This design was run with modified .lib files in place of the original ASAP7 PDK's. Gate delays, capacitances and power were changed (see the excerpt below), so these are not the results of the original ASAP7. The PDK's .lef, .gds and wire RC files are unchanged.

`src/rtl/booth_seq_ctrl.sv`:
```
// Sequencing FSM for a radix-2 Booth multiplier datapath.
// Flow: IDLE -> LOAD -> (EVAL -> SHIFT) x N -> OUT -> DONE -> IDLE.
// Outputs decode from the registered state. The one exception is
// alu_op/alu_en in EVAL, which follow the Booth pair {q0, q_m1}
// combinationally; the datapath holds those bits stable during EVAL.
// Handshake: start is a level that is sampled only in IDLE. There is no
// ready/ack, and a start seen while busy or in DONE is dropped. abort
// cancels at the next edge in any non-IDLE state.
module booth_seq_ctrl #(
  parameter int N  = 8,
  parameter int CW = $clog2(N + 1)
) (
  input  logic          clk,
  input  logic          rst,
  input  logic          start,
  input  logic          abort,
  input  logic          q0,
  input  logic          q_m1,
  output logic          ld_ops,
  output logic          alu_en,
  output logic [1:0]    alu_op,
  output logic          shift_en,
  output logic          load_out,
  output logic          busy,
  output logic          done,
  output logic [CW-1:0] iter_cnt,
  output logic [2:0]    o_dbg_state
);

  typedef enum logic [2:0] {
    IDLE  = 3'd0,
    LOAD  = 3'd1,
    EVAL  = 3'd2,
    SHIFT = 3'd3,
    OUT   = 3'd4,
    DONE  = 3'd5
  } state_t;

  state_t        r_state;
  state_t        w_next_state;
  logic [CW-1:0] r_iter_cnt;
  logic [CW-1:0] w_next_cnt;

  // State and iteration counter registers. An asynchronous reset drops any
  // operation in flight.
  always_ff @(posedge clk or negedge rst) begin
    if (!rst) begin
      r_state    <= IDLE;
      r_iter_cnt <= '0;
    end else begin
      r_state    <= w_next_state;
      r_iter_cnt <= w_next_cnt;
    end
  end

  // Next-state and counter logic. abort outranks every other transition
  // outside IDLE.
  always_comb begin
    w_next_state = r_state;
    w_next_cnt   = r_iter_cnt;
    unique case (r_state)
      IDLE: begin
        if (start) w_next_state = LOAD;
      end
      LOAD: begin
        w_next_state = EVAL;
        w_next_cnt   = CW'(N);
      end
      EVAL: begin
        w_next_state = SHIFT;
      end
      SHIFT: begin
        w_next_cnt   = r_iter_cnt - CW'(1);
        w_next_state = (r_iter_cnt == CW'(1)) ? OUT : EVAL;
      end
      OUT: begin
        w_next_state = DONE;
      end
      DONE: begin
        w_next_state = IDLE;
      end
      default: begin
        w_next_state = IDLE;
        w_next_cnt   = '0;
      end
    endcase
    if (abort && (r_state != IDLE)) begin
      w_next_state = IDLE;
      w_next_cnt   = '0;
    end
  end

  // Output decode. Only EVAL looks at the Booth pair; every other output is
  // a pure function of the state.
  always_comb begin
    ld_ops   = 1'b0;
    alu_en   = 1'b0;
    alu_op   = 2'b00;
    shift_en = 1'b0;
    load_out = 1'b0;
    busy     = 1'b0;
    done     = 1'b0;
    unique case (r_state)
      IDLE: begin
      end
      LOAD: begin
        ld_ops = 1'b1;
        busy   = 1'b1;
      end
      EVAL: begin
        busy = 1'b1;
        case ({q0, q_m1})
          2'b10: begin
            alu_op = 2'b10;
            alu_en = 1'b1;
          end
          2'b01: begin
            alu_op = 2'b01;
            alu_en = 1'b1;
          end
          default: begin
            alu_op = 2'b00;
            alu_en = 1'b0;
          end
        endcase
      end
      SHIFT: begin
        shift_en = 1'b1;
        busy     = 1'b1;
      end
      OUT: begin
        load_out = 1'b1;
        busy     = 1'b1;
      end
      DONE: begin
        done = 1'b1;
      end
      default: begin
      end
    endcase
  end

  assign iter_cnt    = r_iter_cnt;
  assign o_dbg_state = r_state;

endmodule

```
`config.mk`:
```
export PLATFORM = asap7
export DESIGN_NAME = booth_seq_ctrl
export DESIGN_NICKNAME = d
export VERILOG_FILES = /design/src/rtl/booth_seq_ctrl.sv
export SDC_FILE = /design/constraint.sdc
export NUM_CORES = 1
export LEC_CHECK = 0
export BUFFER_PORTS_ARGS = -buffer_cell BUFx2_ASAP7_75t_R
export CAP_MARGIN = 25
export CORE_MARGIN = 2.5
export CORE_UTILIZATION = 39
export CORNER = TC
export DETAILED_ROUTE_END_ITERATION = 8
export GPL_ROUTABILITY_DRIVEN = 0
export PLACE_DENSITY = 0.66
export SLEW_MARGIN = 10
export SYNTH_ARGS = -nofsm -noshare
export SYNTH_HDL_FRONTEND = slang
export SYNTH_SLANG_ARGS = --single-unit
export TC_NLDM_LIB_FILES = /design/modified/asap7sc7p5t_AO_RVT_TT_nldm_211120.lib /design/modified/asap7sc7p5t_INVBUF_RVT_TT_nldm_220122.lib /design/modified/asap7sc7p5t_OA_RVT_TT_nldm_211120.lib /design/modified/asap7sc7p5t_SIMPLE_RVT_TT_nldm_211120.lib /design/modified/asap7sc7p5t_SEQ_RVT_TT_nldm_220123.lib
export TNS_END_PERCENT = 100
```
`constraint.sdc`:
```
# times in ps, capacitances in fF
create_clock -name clk -period 395 [get_ports clk]
set_clock_uncertainty 15 [all_clocks]
set_input_delay 39.5 -clock clk [delete_from_list [all_inputs] [get_ports clk]]
set_output_delay 39.5 -clock clk [all_outputs]
set_load 2 [all_outputs]
```
`asap7_excerpts/config.mk`:
```
# From asap7/config.mk (excerpt)
# The design's config.mk overrides what is set with ?=.
export DONT_USE_CELLS          = *x1p*_ASAP7* *xp*_ASAP7*
export DONT_USE_CELLS          += SDF* ICG*
export IO_PLACER_H             ?= M4
export IO_PLACER_V             ?= M5
export MIN_ROUTING_LAYER       ?= M2
export MIN_CLK_ROUTING_LAYER   ?= M4
export MAX_ROUTING_LAYER       ?= M7
```
`asap7_excerpts/tech.lef`:
```
# From asap7/lef/asap7_tech_1x_201209.lef (excerpt)
LAYER M1
  TYPE ROUTING ;
  DIRECTION VERTICAL ;
  PITCH 0.036 ;
  WIDTH 0.018 ;
END M1
LAYER M2
  TYPE ROUTING ;
  DIRECTION HORIZONTAL ;
  WIDTH 0.018 ;
  PITCH 0.045 0.036 ;
END M2
LAYER M3
  TYPE ROUTING ;
  DIRECTION VERTICAL ;
  PITCH 0.036 ;
  WIDTH 0.018 ;
END M3
LAYER M4
  TYPE ROUTING ;
  DIRECTION HORIZONTAL ;
  PITCH 0.048 ;
  WIDTH 0.024 ;
END M4
LAYER M5
  TYPE ROUTING ;
  DIRECTION VERTICAL ;
  PITCH 0.048 ;
  WIDTH 0.024 ;
END M5
LAYER M6
  TYPE ROUTING ;
  DIRECTION HORIZONTAL ;
  PITCH 0.064 ;
  WIDTH 0.032 ;
END M6
LAYER M7
  TYPE ROUTING ;
  DIRECTION VERTICAL ;
  PITCH 0.064 ;
  WIDTH 0.032 ;
  TYPE ROUTING ;
  DIRECTION VERTICAL ;
END M7
# From asap7/lef/asap7sc7p5t_28_R_1x_220121a.lef (excerpt)
SITE asap7sc7p5t
  CLASS CORE ;
  SIZE 0.054 BY 0.270 ;
END asap7sc7p5t
```
`asap7_excerpts/setRC.tcl`:
```
# From asap7/setRC.tcl (excerpt)
# kohm/um and fF/um, for estimates until the routed wires are extracted.
set_layer_rc -layer M2 -resistance 4.62311E-02 -capacitance 1.84542E-01
set_layer_rc -layer M3 -resistance 3.63251E-02 -capacitance 1.53955E-01
set_layer_rc -layer M4 -resistance 2.03083E-02 -capacitance 1.89434E-01
set_layer_rc -layer M5 -resistance 1.93005E-02 -capacitance 1.71593E-01
set_layer_rc -layer M6 -resistance 1.18619E-02 -capacitance 1.76146E-01
set_layer_rc -layer M7 -resistance 1.25311E-02 -capacitance 1.47030E-01
set_wire_rc -signal -resistance 3.23151E-02 -capacitance 1.73323E-01
set_wire_rc -clock -resistance 5.13971E-02 -capacitance 1.44549E-01
```
`asap7_excerpts/modified/cells.lib`:
```
/* Modified .lib (not the original ASAP7 values) */
/* An excerpt, not the whole library; the values are the modified ones that the flow read. It holds,
   for a selection of cell families, the type with the most total area after synthesis of the first
   run. It also covers part of the worst setup path after synthesis of the first run. Some of that
   path's arcs have their delay table, with only the index points near the path's slews and loads.
   Of an arc's conditions, only those that set its delay on the path are kept. Further tables are
   examples, with their first few index points only. All files have the units and conditions of the
   first. Everything else is left out. */
/* /design/modified/asap7sc7p5t_AO_RVT_TT_nldm_211120.lib (modified) */
library (asap7sc7p5t_AO_RVT_TT_nldm_211120) {
  delay_model : table_lookup;
  capacitive_load_unit (1,ff);
  leakage_power_unit : "1pW";
  time_unit : "1ps";
  voltage_unit : "1V";
  input_threshold_pct_fall : 50;
  input_threshold_pct_rise : 50;
  nom_voltage : 0.7;
  output_threshold_pct_fall : 50;
  output_threshold_pct_rise : 50;
  slew_lower_threshold_pct_fall : 10;
  slew_lower_threshold_pct_rise : 10;
  slew_upper_threshold_pct_fall : 90;
  slew_upper_threshold_pct_rise : 90;
  lu_table_template (delay_template_7x7_x1) {
    variable_1 : input_net_transition;
    variable_2 : total_output_net_capacitance;
  }
  cell (AO221x2_ASAP7_75t_R) {
    area : 0.16038;
    leakage_power () {
      value : 233.766;
    }
    pin (Y) {
      direction : output;
      function : "(A1 * A2) + (B1 * B2) + (C)";
      timing () {
        related_pin : "C";
        timing_sense : positive_unate;
        timing_type : combinational;
        when : "(A1 * !A2 * !B1 * !B2)";
        cell_rise (delay_template_7x7_x1) {
          index_1 ("40, 80");
          index_2 ("1.44, 2.88");
          values ( \
            "33.5835, 37.2818", \
            "43.01, 46.9058" \
          );
        }
      }
    }
    pin (A1) {
      direction : input;
      capacitance : 0.480777;
    }
    pin (A2) {
      direction : input;
      capacitance : 0.445877;
    }
    pin (B1) {
      direction : input;
      capacitance : 0.52791;
    }
    pin (B2) {
      direction : input;
      capacitance : 0.49441;
    }
    pin (C) {
      direction : input;
      capacitance : 0.490909;
    }
  }
}
/* /design/modified/asap7sc7p5t_INVBUF_RVT_TT_nldm_220122.lib (modified) */
library (asap7sc7p5t_INVBUF_RVT_TT_nldm_211120) {
  lu_table_template (delay_template_7x7_x1) {
    variable_1 : input_net_transition;
    variable_2 : total_output_net_capacitance;
  }
  power_lut_template (power_template_7x7_x1) {
    variable_1 : input_transition_time;
    variable_2 : total_output_net_capacitance;
  }
  cell (BUFx6f_ASAP7_75t_R) {
    area : 0.1458;
    leakage_power () {
      value : 401.087;
    }
    pin (Y) {
      direction : output;
      function : "A";
      timing () {
        related_pin : "A";
        timing_sense : positive_unate;
        timing_type : combinational;
        cell_fall (delay_template_7x7_x1) {
          index_1 ("40, 80");
          index_2 ("5.76, 11.52");
          values ( \
            "42.9233, 48.5764", \
            "55.2643, 61.1533" \
          );
        }
      }
      internal_power () {
        related_pin : "A";
        rise_power (power_template_7x7_x1) {
          index_1 ("5, 10, 20");
          index_2 ("2.88, 5.76");
          values ( \
            "0.505726, 0.528635", \
            "0.495315, 0.516579", \
            "0.480732, 0.498454" \
          );
        }
      }
    }
    pin (A) {
      direction : input;
      capacitance : 1.26301;
    }
  }
  cell (INVx2_ASAP7_75t_R) {
    area : 0.05832;
    leakage_power () {
      value : 115.619;
    }
    pin (Y) {
      direction : output;
      function : "!A";
      timing () {
        related_pin : "A";
        timing_sense : negative_unate;
        timing_type : combinational;
        cell_rise (delay_template_7x7_x1) {
          index_1 ("5, 10");
          index_2 ("1.44, 2.88, 5.76");
          values ( \
            "6.49347, 9.41474, 15.2047", \
            "8.27935, 11.1874, 16.9408" \
          );
        }
      }
    }
    pin (A) {
      direction : input;
      capacitance : 1.18088;
    }
  }
}
/* /design/modified/asap7sc7p5t_OA_RVT_TT_nldm_211120.lib (modified) */
library (asap7sc7p5t_OA_RVT_TT_nldm_211120) {
  lu_table_template (delay_template_7x7_x1) {
    variable_1 : input_net_transition;
    variable_2 : total_output_net_capacitance;
  }
  cell (OA21x2_ASAP7_75t_R) {
    area : 0.10206;
    leakage_power () {
      value : 147.592;
    }
    pin (Y) {
      direction : output;
      function : "(A1 * B) + (A2 * B)";
      timing () {
        related_pin : "A1";
        timing_sense : positive_unate;
        timing_type : combinational;
        cell_rise (delay_template_7x7_x1) {
          index_1 ("5, 10");
          index_2 ("1.44, 2.88, 5.76");
          values ( \
            "23.3487, 27.4311, 34.5167", \
            "25.0323, 29.1119, 36.1887" \
          );
        }
      }
    }
    pin (A1) {
      direction : input;
      capacitance : 0.549137;
    }
    pin (A2) {
      direction : input;
      capacitance : 0.579042;
    }
    pin (B) {
      direction : input;
      capacitance : 0.566927;
    }
  }
}
/* /design/modified/asap7sc7p5t_SIMPLE_RVT_TT_nldm_211120.lib (modified) */
library (asap7sc7p5t_SIMPLE_RVT_TT_nldm_211120) {
  lu_table_template (delay_template_7x7_x1) {
    variable_1 : input_net_transition;
    variable_2 : total_output_net_capacitance;
  }
  power_lut_template (power_template_7x7_x1) {
    variable_1 : input_transition_time;
    variable_2 : total_output_net_capacitance;
  }
  cell (AND3x1_ASAP7_75t_R) {
    area : 0.08748;
    leakage_power () {
      value : 121.92;
    }
    pin (Y) {
      direction : output;
      function : "(A * B * C)";
      timing () {
        related_pin : "A";
        timing_sense : positive_unate;
        timing_type : combinational;
        cell_rise (delay_template_7x7_x1) {
          index_1 ("5, 10");
          index_2 ("0.72, 1.44");
          values ( \
            "27.8171, 32.6207", \
            "29.4627, 34.3264" \
          );
        }
      }
      internal_power () {
        related_pin : "C";
        rise_power (power_template_7x7_x1) {
          index_1 ("5, 10, 20");
          index_2 ("0.72, 1.44, 2.88");
          values ( \
            "0.0730738, 0.0762614, 0.0796875", \
            "0.0706709, 0.0737124, 0.077159", \
            "0.0671283, 0.0698879, 0.0715999" \
          );
        }
      }
    }
    pin (A) {
      direction : input;
      capacitance : 0.695911;
    }
    pin (B) {
      direction : input;
      capacitance : 0.652558;
    }
    pin (C) {
      direction : input;
      capacitance : 0.651702;
    }
  }
  cell (NAND2x2_ASAP7_75t_R) {
    area : 0.1458;
    leakage_power () {
      value : 226.264;
    }
    pin (Y) {
      direction : output;
      function : "(!A) + (!B)";
      timing () {
        related_pin : "A";
        timing_sense : negative_unate;
        timing_type : combinational;
        cell_rise (delay_template_7x7_x1) {
          index_1 ("5, 10, 20");
          index_2 ("1.44, 2.88");
          values ( \
            "17.1113, 22.1512", \
            "19.9225, 24.8937", \
            "25.9725, 31.0254" \
          );
        }
      }
    }
    pin (A) {
      direction : input;
      capacitance : 2.26802;
    }
    pin (B) {
      direction : input;
      capacitance : 2.40663;
    }
  }
  cell (NOR2x1_ASAP7_75t_R) {
    area : 0.08748;
    leakage_power () {
      value : 81.2422;
    }
    pin (Y) {
      direction : output;
      function : "(!A * !B)";
    }
    pin (A) {
      direction : input;
      capacitance : 1.31178;
    }
    pin (B) {
      direction : input;
      capacitance : 1.33251;
    }
  }
  cell (NOR3x1_ASAP7_75t_R) {
    area : 0.16038;
    pin (Y) {
      direction : output;
      function : "(!A * !B * !C)";
      timing () {
        related_pin : "C";
        timing_sense : negative_unate;
        timing_type : combinational;
        cell_rise (delay_template_7x7_x1) {
          index_1 ("20, 40, 80");
          index_2 ("0.72, 1.44");
          values ( \
            "25.5903, 30.4693", \
            "30.5257, 36.0445", \
            "36.6015, 43.2624" \
          );
        }
      }
    }
    pin (A) {
      direction : input;
      capacitance : 1.72375;
    }
    pin (B) {
      direction : input;
      capacitance : 1.67446;
    }
    pin (C) {
      direction : input;
      capacitance : 1.61811;
    }
  }
  cell (OR4x1_ASAP7_75t_R) {
    area : 0.10206;
    leakage_power () {
      value : 87.9386;
    }
    pin (Y) {
      direction : output;
      function : "(A) + (B) + (C) + (D)";
      timing () {
        related_pin : "C";
        timing_sense : positive_unate;
        timing_type : combinational;
        cell_fall (delay_template_7x7_x1) {
          index_1 ("20, 40");
          index_2 ("0.72, 1.44, 2.88");
          values ( \
            "58.1751, 64.2631, 74.0806", \
            "63.924, 69.9925, 79.794" \
          );
        }
      }
    }
    pin (A) {
      direction : input;
      capacitance : 0.608098;
    }
    pin (B) {
      direction : input;
      capacitance : 0.562892;
    }
    pin (C) {
      direction : input;
      capacitance : 0.558733;
    }
    pin (D) {
      direction : input;
      capacitance : 0.578577;
    }
  }
  cell (TIEHIx1_ASAP7_75t_R) {
    area : 0.04374;
    leakage_power () {
      value : 1.01713;
    }
    pin (H) {
      direction : output;
      function : "1";
    }
  }
  cell (XNOR2x2_ASAP7_75t_R) {
    area : 0.16038;
    leakage_power () {
      value : 184.499;
    }
    pin (Y) {
      direction : output;
      function : "(A * B) + (!A * !B)";
      timing () {
        related_pin : "A";
        timing_sense : positive_unate;
        timing_type : combinational;
        when : "B";
        cell_rise (delay_template_7x7_x1) {
          index_1 ("5, 10");
          index_2 ("1.44, 2.88");
          values ( \
            "24.802, 28.9877", \
            "26.1096, 30.2948" \
          );
        }
      }
    }
    pin (A) {
      direction : input;
      capacitance : 1.20609;
    }
    pin (B) {
      direction : input;
      capacitance : 1.16603;
    }
  }
}
/* /design/modified/asap7sc7p5t_SEQ_RVT_TT_nldm_220123.lib (modified) */
library (asap7sc7p5t_SEQ_RVT_TT_nldm_220123) {
  lu_table_template (delay_template_7x7) {
    variable_1 : input_net_transition;
    variable_2 : total_output_net_capacitance;
  }
  power_lut_template (passive_power_template_7x1) {
    variable_1 : input_transition_time;
  }
  cell (DFFASRHQNx1_ASAP7_75t_R) {
    area : 0.37908;
    leakage_power () {
      value : 415.519;
    }
    pin (QN) {
      direction : output;
      function : "IQN";
      timing () {
        related_pin : "CLK";
        timing_sense : non_unate;
        timing_type : rising_edge;
        cell_fall (delay_template_7x7) {
          index_1 ("5, 10");
          index_2 ("1.44, 2.88, 5.76");
          values ( \
            "93.0128, 107.546, 129.032", \
            "95.7726, 110.313, 131.799" \
          );
        }
      }
    }
    pin (CLK) {
      direction : input;
      capacitance : 0.564737;
      internal_power () {
        when : "(!D * !RESETN * !SETN * !QN)";
        rise_power (passive_power_template_7x1) {
          index_1 ("5, 10");
          values ( \
            "0.224292, 0.221851" \
          );
        }
      }
    }
    pin (D) {
      direction : input;
      capacitance : 0.685248;
    }
    pin (RESETN) {
      direction : input;
      capacitance : 0.902544;
    }
    pin (SETN) {
      direction : input;
      capacitance : 1.31693;
    }
    ff (IQN,IQNN) {
      clear : "!SETN";
      clocked_on : "CLK";
      next_state : "!D";
      preset : "!RESETN";
    }
  }
}
```
(results with the modified .lib)
After elaboration in Yosys (flattened, before gate mapping) --
Cells that the tools add are included.
Word-level totals: register bits after elaboration 7, bits in latches 0, bits in writable memories 0, ROM bits 0, input port bits 6, output and inout bits 15, logic and storage cells 34, memories 0
Cells by class: add/sub/neg operators 1, $mul 0, divide/modulo/power cells 0, $lt $le $gt $ge 0, eq/ne operators 10, shifts and indexed selects 0, muxes and demuxes 15, bitwise operators 0, reduce and logical (&&, ||, !) cells 6
Operator list (count):
- $pmux W3 S5 | 1
- $pmux W4 S3 | 1
- $mux W3 | 3
- $reduce_or A4 Y1 | 2
- $mux W1 | 7
- $eq A3 B2 Y1 const B | 2
- $eq A3 B3 Y1 const B | 2
- $eq A4 B1 Y1 const B | 1
- $mux W4 | 1
- $pmux W2 S2 | 1
- $sub A4 B1 Y4 const B | 1
- $eq A3 B1 Y1 const B | 1
- $logic_not A3 Y1 | 1
- $ne A3 B3 Y1 const B | 1
- $reduce_bool A3 Y1 | 1
- $eq A2 B1 Y1 const B | 1
- $eq A2 B2 Y1 const B | 1
- $mux W2 | 1
- $ne A2 B1 Y1 const B | 1
- $reduce_or A2 Y1 | 1
- $logic_and A1 B1 Y1 | 1

Logic depth before layout (Yosys ltp) --
Gate-level depths: netlist of the first run.
depth in word-level cells 4, gate-level depth with buffers 5

Worst setup path after synthesis of the first run --
OpenSTA, ideal clock, no wires.
kind reg2reg, start register r_state[1], in the netlist o_dbg_state[1], end register r_iter_cnt[2], in the netlist iter_cnt[2], library setup time 34.5 ps, arrival 280.8 ps, data required time 345.5 ps, setup slack 64.7 ps, stages on the path, launching flop included 5, clock period less this slack 330.3 ps, path through DFFASRHQNx1 -> BUFx6f -> OR4x1 -> NOR3x1 -> AO221x2
On the way: cells in the longest elaborated chain, start to end 4, elaborated cells between the ends (all ways) 12, those cells by class eq/ne (6); mux (2); reduce/logical (4)
RTL lines:
- start: declaration | line 39 | state_t r_state;
- start signal: assignment | line 51 | r_state <= w_next_state;
- $eq A3 B3 Y1, or another cell as far along | line 61 | unique case (r_state)
- $reduce_or A4 Y1 (no source line)
- $pmux W4 S3 | line 61
- $mux W4 | line 87 | if (abort && (r_state != IDLE)) begin
- end signal: assignment | line 52 | r_iter_cnt <= w_next_cnt;
- end: declaration | line 41 | logic [CW-1:0] r_iter_cnt;
Several ways; a longest one is shown, not always the timed one. A chain may end at the register's enable or synchronous reset.

Final worst setup path of the first run --
start register r_state[1], in the netlist o_dbg_state[1], end output port alu_en
On the way: cells in the longest elaborated chain, start to end 2
RTL lines:
- $eq A3 B2 Y1 | line 103 | unique case (r_state)
- $mux W1 | line 103
- end: declaration | line 20 | output logic alu_en,
Every way passes these cells.

Cells and area after synthesis of the first run, for the excerpt's cell types --
Instances and area:
- DFFASRHQNx1 | count 7, total area 2.654 um^2
- AND3x1 | count 5, total area 0.437 um^2
- BUFx6f | count 3, total area 0.437 um^2
- AO221x2 | count 2, total area 0.321 um^2
- XNOR2x2 | count 2, total area 0.321 um^2
- INVx2 | count 5, total area 0.292 um^2
- OA21x2 | count 2, total area 0.204 um^2
- OR4x1 | count 2, total area 0.204 um^2
- NOR2x1 | count 2, total area 0.175 um^2
- NOR3x1 | count 1, total area 0.160 um^2
- NAND2x2 | count 1, total area 0.146 um^2
- TIEHIx1 | count 1, total area 0.044 um^2
- other types (12) | count 23, total area 2.377 um^2
- all cells | count 56, total area 7.771 um^2

Slew, load and delay along the worst setup path after synthesis of the first run --
OpenSTA, ideal clock, no wires.
Start of the path: kind reg2reg, launch clock arrival 0.0 ps
Arc by arc:
- DFFASRHQNx1 | pins CLK to QN, edge in and out rise to fall, slew at the input 0.0 ps, load capacitance 2.44 fF, arc delay 100.4 ps
- BUFx6f | pins A to Y, edge in and out fall to fall, slew at the input 56.0 ps, load capacitance 8.28 fF, arc delay 50.4 ps
- OR4x1 | pins C to Y, edge in and out fall to fall, slew at the input 22.8 ps, load capacitance 2.23 fF, arc delay 70.5 ps
- NOR3x1 | pins C to Y, edge in and out fall to rise, slew at the input 36.7 ps, load capacitance 0.48 fF, arc delay 27.9 ps
- AO221x2 | pins C to Y, edge in and out rise to rise, slew at the input 40.3 ps, load capacitance 0.69 fF, arc delay 31.7 ps
At the end point: arrival 280.8 ps, data required time 345.5 ps, setup slack 64.7 ps

(results with the modified .lib)
==> results.toml, run 1 <==
[place]
dp_cells = 113
port_buffers = 20
place_hpwl_um = 168

[global_routing]
grt_max_degree = 8
use_m3_pct = 5.720
grt.overflow.total = 0
use_m4_pct = 1.187
grt_usage_pct = 2.782
gr-usage-m2_pct = 4.435
grt_pass1_vias = 655
top_usage_layer = "M3"
grt_pass1_wl_um = 308

[cts]
cts_tree = "done"
cts-htree-levels = 1
cts.sinks = 7
root_buffer = "BUFx2"
clock_latency_ps = 58
path_clk_slew_ps = 27
clockBufferDepth = 2
numCtsBuffers = 3

[min_path]
hold_path_class = "primary input to flip-flop"
holdPathStages = 3

[pwr]
switchingPower_mw = 0.05938
p_leak_nw = 11.55
switching_share_pct = 44.67
vdd_drop_max_v = 0.003908
p_comb_share_pct = 61.6
power_mw = 0.1329
power_density_nw_per_um2 = 10890
sequentialPowerShare_pct = 22.2
power.internal_mw = 0.07354
p_clk_share_pct = 16.1

[worst_setup_path]
critPathKind = "flip-flop to primary output"
crit_path_max_fanout = 5
worstPathRequired_ps = 341
setup.worst_path.start_class = "flip-flop"
arrival_ps = 331
rr_worst_depth = 5
endpoint_kind = "primary output"

[timing]
hold_viol_final = 0
period_share_pct = 97.70
holdWs_ps = 7.104
setup-tns-final_ps = 0
max_freq_ghz = 2.591
final-setup-viol-count = 0
worstMarginPinSlew_ps = 98.48
period_minus_slack_ps = 385.9
relSlewSlack_pct = 69.22
maxSlewViolCount = 0

[yosys]
synth_cells = 56
ys_types = 24
synth_top_area_share_pct = 34.15
ys_seq_area_share_pct = 34.15
synth_top_area_cell = "DFFASRHQNx1"
synthTopCellsByArea = "DFFASRHQNx1 (34%), AND3x1 (5.6%), BUFx6f (5.6%)"
yosysWarnings = 1
syn_area_um2 = 7.771
synth_area_per_cell_um2 = 0.1388
ys_ff_latch = 7

[final_layout]
drive_above_1_share_pct = 65.66
multi_input_area_um2 = 4.330
seq_area_um2 = 2.654
fin_cells = 129
fin_nets = 106
fillerInstances = 102
antenna_cells = 0
syn_to_final_growth_pct = 57.04

[drt]
avgViaCountPerCell = 5.473
ant_nets = 0
drtIter0Drc = 17
drt-pass1-iter-count = 4
wl_um = 211
dr_total_vias = 706
drc = 0
wl_per_cell_um = 1.636

[job]
maxCapViolCount = 0

[run_status]
outcome = "completed"

[floorplanning]
start_util_pct = 43.87
fp-row-count = 15
chipHeight_um = 9.463
io_pins = 21
die_w_um = 9.463
core_area_um2 = 17.71
dieArea_um2 = 89.55
-- final timing paths --
path / slack [ps] / to / startpoint
max: 9 / alu_en / o_dbg_state[1]$_DFFE_PN0P_
min: 7 / o_dbg_state[2]$_DFFE_PN0P_ / abort
max reg2reg: 28 / iter_cnt[2]$_DFFE_PN0P_ / o_dbg_state[1]$_DFFE_PN0P_
min reg2reg: 118 / iter_cnt[3]$_DFFE_PN0P_ / iter_cnt[3]$_DFFE_PN0P_
max in group asynchronous: 317 / iter_cnt[1]$_DFFE_PN0P_ / rst
min in group asynchronous: 20 / o_dbg_state[0]$_DFFE_PN0P_ / rst
-- through the flow --
step / utilization [%] / cell area (µm²) / setup slack (ps)
4_1_cts: 63.95 / 11.33 / -3.608
2_1_floorplan: - / 8.034 / 64.67
6_report: 68.89 / 12.20 / 9.086
3_3_place_gp: 58.02 / 10.28 / 26.38
5_1_grt: 68.89 / 12.20 / -0.4595
3_5_place_dp: 58.02 / 10.28 / 22.45
-- Yosys cell counts --
master and count:
AO221x1 1, AND2x2 3, AO221x2 2, OR4x1 2
AND4x2 2, AND5x2 1, OR3x1 2, TIEHIx1 1
OA211x2 1, XNOR2x2 2, INVx1 5, DFFASRHQNx1 7
BUFx6f 3, NOR2x1 2, AND3x4 1, OR2x2 2
OA21x2 2, INVx8 1, INVx2 5, NOR3x1 1
AO21x1 2, NAND2x2 1, AND5x1 2, AND3x1 5
-- cells by family after synthesis --
kind of cell	after synthesis	synth area share (%)
flip-flops	7	34.15
AO/OA/AOI/OAI	8	12.38
other	1	0.5629
XOR/XNOR	2	4.128
AND/OR/NAND/NOR	24	34.71
buffers and inverters	14	14.07
-- layout make-up --
type	instances	area share (%)
Sequential cell	7	21.74
Tie cell	7	2.509
Multi-Input combinational cell	34	35.48
Tap cell	30	7.168
Clock buffer	4	2.628
Timing Repair Buffer	36	24.85
Inverter	11	5.615
-- repair_timing --
| action | in CTS | in global routing |
|---|---|---|
| setup endpoints to repair | 6 | 6 |
| pin swaps | 2 | 2 |
| hold buffers | 3 | 0 |
| hold endpoints to repair | 7 | 0 |
| gates resized for setup | 6 | 5 |
| setup buffers | 4 | 5 |
-- per-layer routing --
metal	routed length, µm	up-vias
M3	106	49
M4	18	20
M1	-	272
M5	23	0
M6	0	0
M7	0	-
M2	62	365
-- power groups by stage --
stage | clock network (mW) | logic [mW] | registers (mW)
2_1_floorplan | 0 | 0.0545 | 0.0297
3_3_place_gp | 0 | 0.0680 | 0.0322
3_5_place_dp | 0 | 0.0683 | 0.0323
4_1_cts | 0.0214 | 0.0748 | 0.0316
5_1_grt | 0.0222 | 0.0852 | 0.0301
6_report | 0.0215 | 0.0819 | 0.0295
-- placed cells by master, fill, tap and decap left out, types with 2 or more instances in the layout --
master	synthesis	final
AND2x2	3	3
AND3x1	5	5
AND4x2	2	2
AND5x2	1	3
AO21x1	2	2
AO221x2	2	2
BUFx2	0	23
BUFx3	0	13
BUFx6f	3	3
DFFASRHQNx1	7	7
INVx1	5	5
INVx2	5	4
NOR2x1	2	2
OA21x2	2	2
OR2x2	2	2
OR3x1	2	2
OR4x1	2	2
TIEHIx1	1	7
XNOR2x2	2	2
-- critical path, stage by stage (launching register included) --
cell and delay (ps):
DFFASRHQNx1 103, BUFx6f 44, INVx4 13, AND5x2 51, OR2x2 34, BUFx6f 26
-- flip-flops by register name, indices dropped and copies added, names as in the netlist --
register and count:
o_dbg_state 3, iter_cnt 4
(Power assumes the default switching activity.)
==> inputs of run 2 (changes only) <==
- PLACE_DENSITY: 0.66 -> 0.76
(results with the modified .lib)
==> results.toml, run 2 (synthesis results as in run 1) <==
[run_status]
outcome = "completed"

[cts]
numCtsBuffers = 3
path_clk_slew_ps = 23
cts-htree-levels = 1
cts_tree = "done"
clockBufferDepth = 2
clock_latency_ps = 57
cts.sinks = 7
root_buffer = "BUFx2"

[final_layout]
largest_register_ffs = 4
fin_cells = 122
syn_to_final_growth_pct = 43.34
mostFrequentLayoutCell = "BUFx2"
antenna_cells = 0
fin_nets = 99
mostFrequentLayoutCells = "BUFx2 (25), DFFASRHQNx1 (7), TIEHIx1 (7)"
final_util_pct = 62.88
drive_above_1_share_pct = 60.87
fillerInstances = 106

[global_routing]
grt_pass1_vias = 598
grt.overflow.total = 0
grt_pass1_wl_um = 293
grt_max_degree = 9
grt_usage_pct = 2.641

[worst_setup_path]
setup.worst_path.start_class = "flip-flop"
endpoint_kind = "primary output"
arrival_ps = 329
critPathKind = "flip-flop to primary output"
worstPathRequired_ps = 341
crit_path_max_fanout = 5

[pwr]
power_mw = 0.1246
power_density_nw_per_um2 = 11180
p_leak_nw = 9.894
vdd_drop_max_v = 0.003128

[timing]
final-setup-viol-count = 0
period_minus_slack_ps = 383.5
maxSlewViolCount = 0
max_freq_ghz = 2.608
setup-tns-final_ps = 0
relSlewSlack_pct = 69.99
period_share_pct = 97.08
worstMarginPinSlew_ps = 96.02
hold_viol_final = 0

[place]
dp_cells = 112
port_buffers = 20
place_hpwl_um = 159.6

[drt]
ant_nets = 0
dr_total_vias = 661
wl_um = 185
avgViaCountPerCell = 5.418
drt-pass1-iter-count = 4
drc = 0
wl_per_cell_um = 1.516
drtIter0Drc = 25

[floorplanning]
chipHeight_um = 9.463
dieArea_um2 = 89.55
io_pins = 21
die_w_um = 9.463
core_area_um2 = 17.71
fp-row-count = 15
start_util_pct = 43.87

[min_path]
hold_path_class = "primary input to flip-flop"

[job]
maxCapViolCount = 0
run 2: cell count changes in the layout (fill, tap and decap cells not counted), sizes merged:
| cell | delta |
|---|---|
| BUF | -7 |
run 2: worst max-delay path, cell delays in order, from the launching register on:
cell	delay, ps
DFFASRHQNx1	93
BUFx3	48
INVx3	12
AND5x1	54
OR2x2	38
BUFx6f	26
run 2: report_power, final:
part | leakage [nW] | internal, mW | switching (mW)
sequential | 1.57 | 0.0213 | 0.00821
combinational | 8.00 | 0.0356 | 0.0388
clock | 0.318 | 0.0122 | 0.00835
run 2: through the flow:
step | setup WS, ps | hold slack [ps] | area [µm²]
floorplan | 64.67 | -9.360 | 8.034
global placement | 40.37 | 19.65 | 10.19
detailed placement | 36.60 | 19.68 | 10.19
CTS | 2.125 | 10.17 | 10.91
global route | -0.05279 | 9.798 | 11.14
finish | 11.53 | 11.34 | 11.14
run 2: cell type report:
class / instances / area, µm² / area share (%)
clock buffers: 4 / 0.3208 / 2.880
repair buffers: 29 / 2.333 / 20.94
inverters: 11 / 0.6707 / 6.021
tie cells: 7 / 0.3062 / 2.749
flip-flops and latches: 7 / 2.654 / 23.82
multi-input cells: 34 / 3.980 / 35.73
well taps: 30 / 0.8748 / 7.853
run 2: final timing paths:
check / slack, ps / cells past startpoint / end / startpoint
setup reg to reg: 36 / 5 / iter_cnt[2]$_DFFE_PN0P_ / o_dbg_state[1]$_DFFE_PN0P_
max in group asynchronous: 316 / 4 / o_dbg_state[0]$_DFFE_PN0P_ / rst
hold / removal: 11 / 3 / o_dbg_state[2]$_DFFE_PN0P_ / abort
setup / recovery: 12 / 5 / alu_en / o_dbg_state[1]$_DFFE_PN0P_
min in group asynchronous: 22 / 4 / iter_cnt[0]$_DFFE_PN0P_ / rst
hold reg to reg: 116 / 2 / iter_cnt[3]$_DFFE_PN0P_ / iter_cnt[3]$_DFFE_PN0P_
run 2: repair_timing:
| item | 4_1_cts | 5_1_grt |
|---|---|---|
| setup buffers | 2 | 1 |
| hold buffers | 3 | 0 |
| endpoints found under the hold margin | 7 | 0 |
| pin swaps | 0 | 1 |
| resized for setup | 0 | 5 |
| endpoints found under the setup margin | 5 | 3 |
run 2: per-layer routing:
metal  global-route usage (%)  share of wire, %  wire length (µm)
M2                      4.044                27                50
M6                          0                 0                 0
M4                      1.324               9.2                17
M5                      1.754               9.2                17
M3                      5.755                54                99
M7                          0                 0                 0
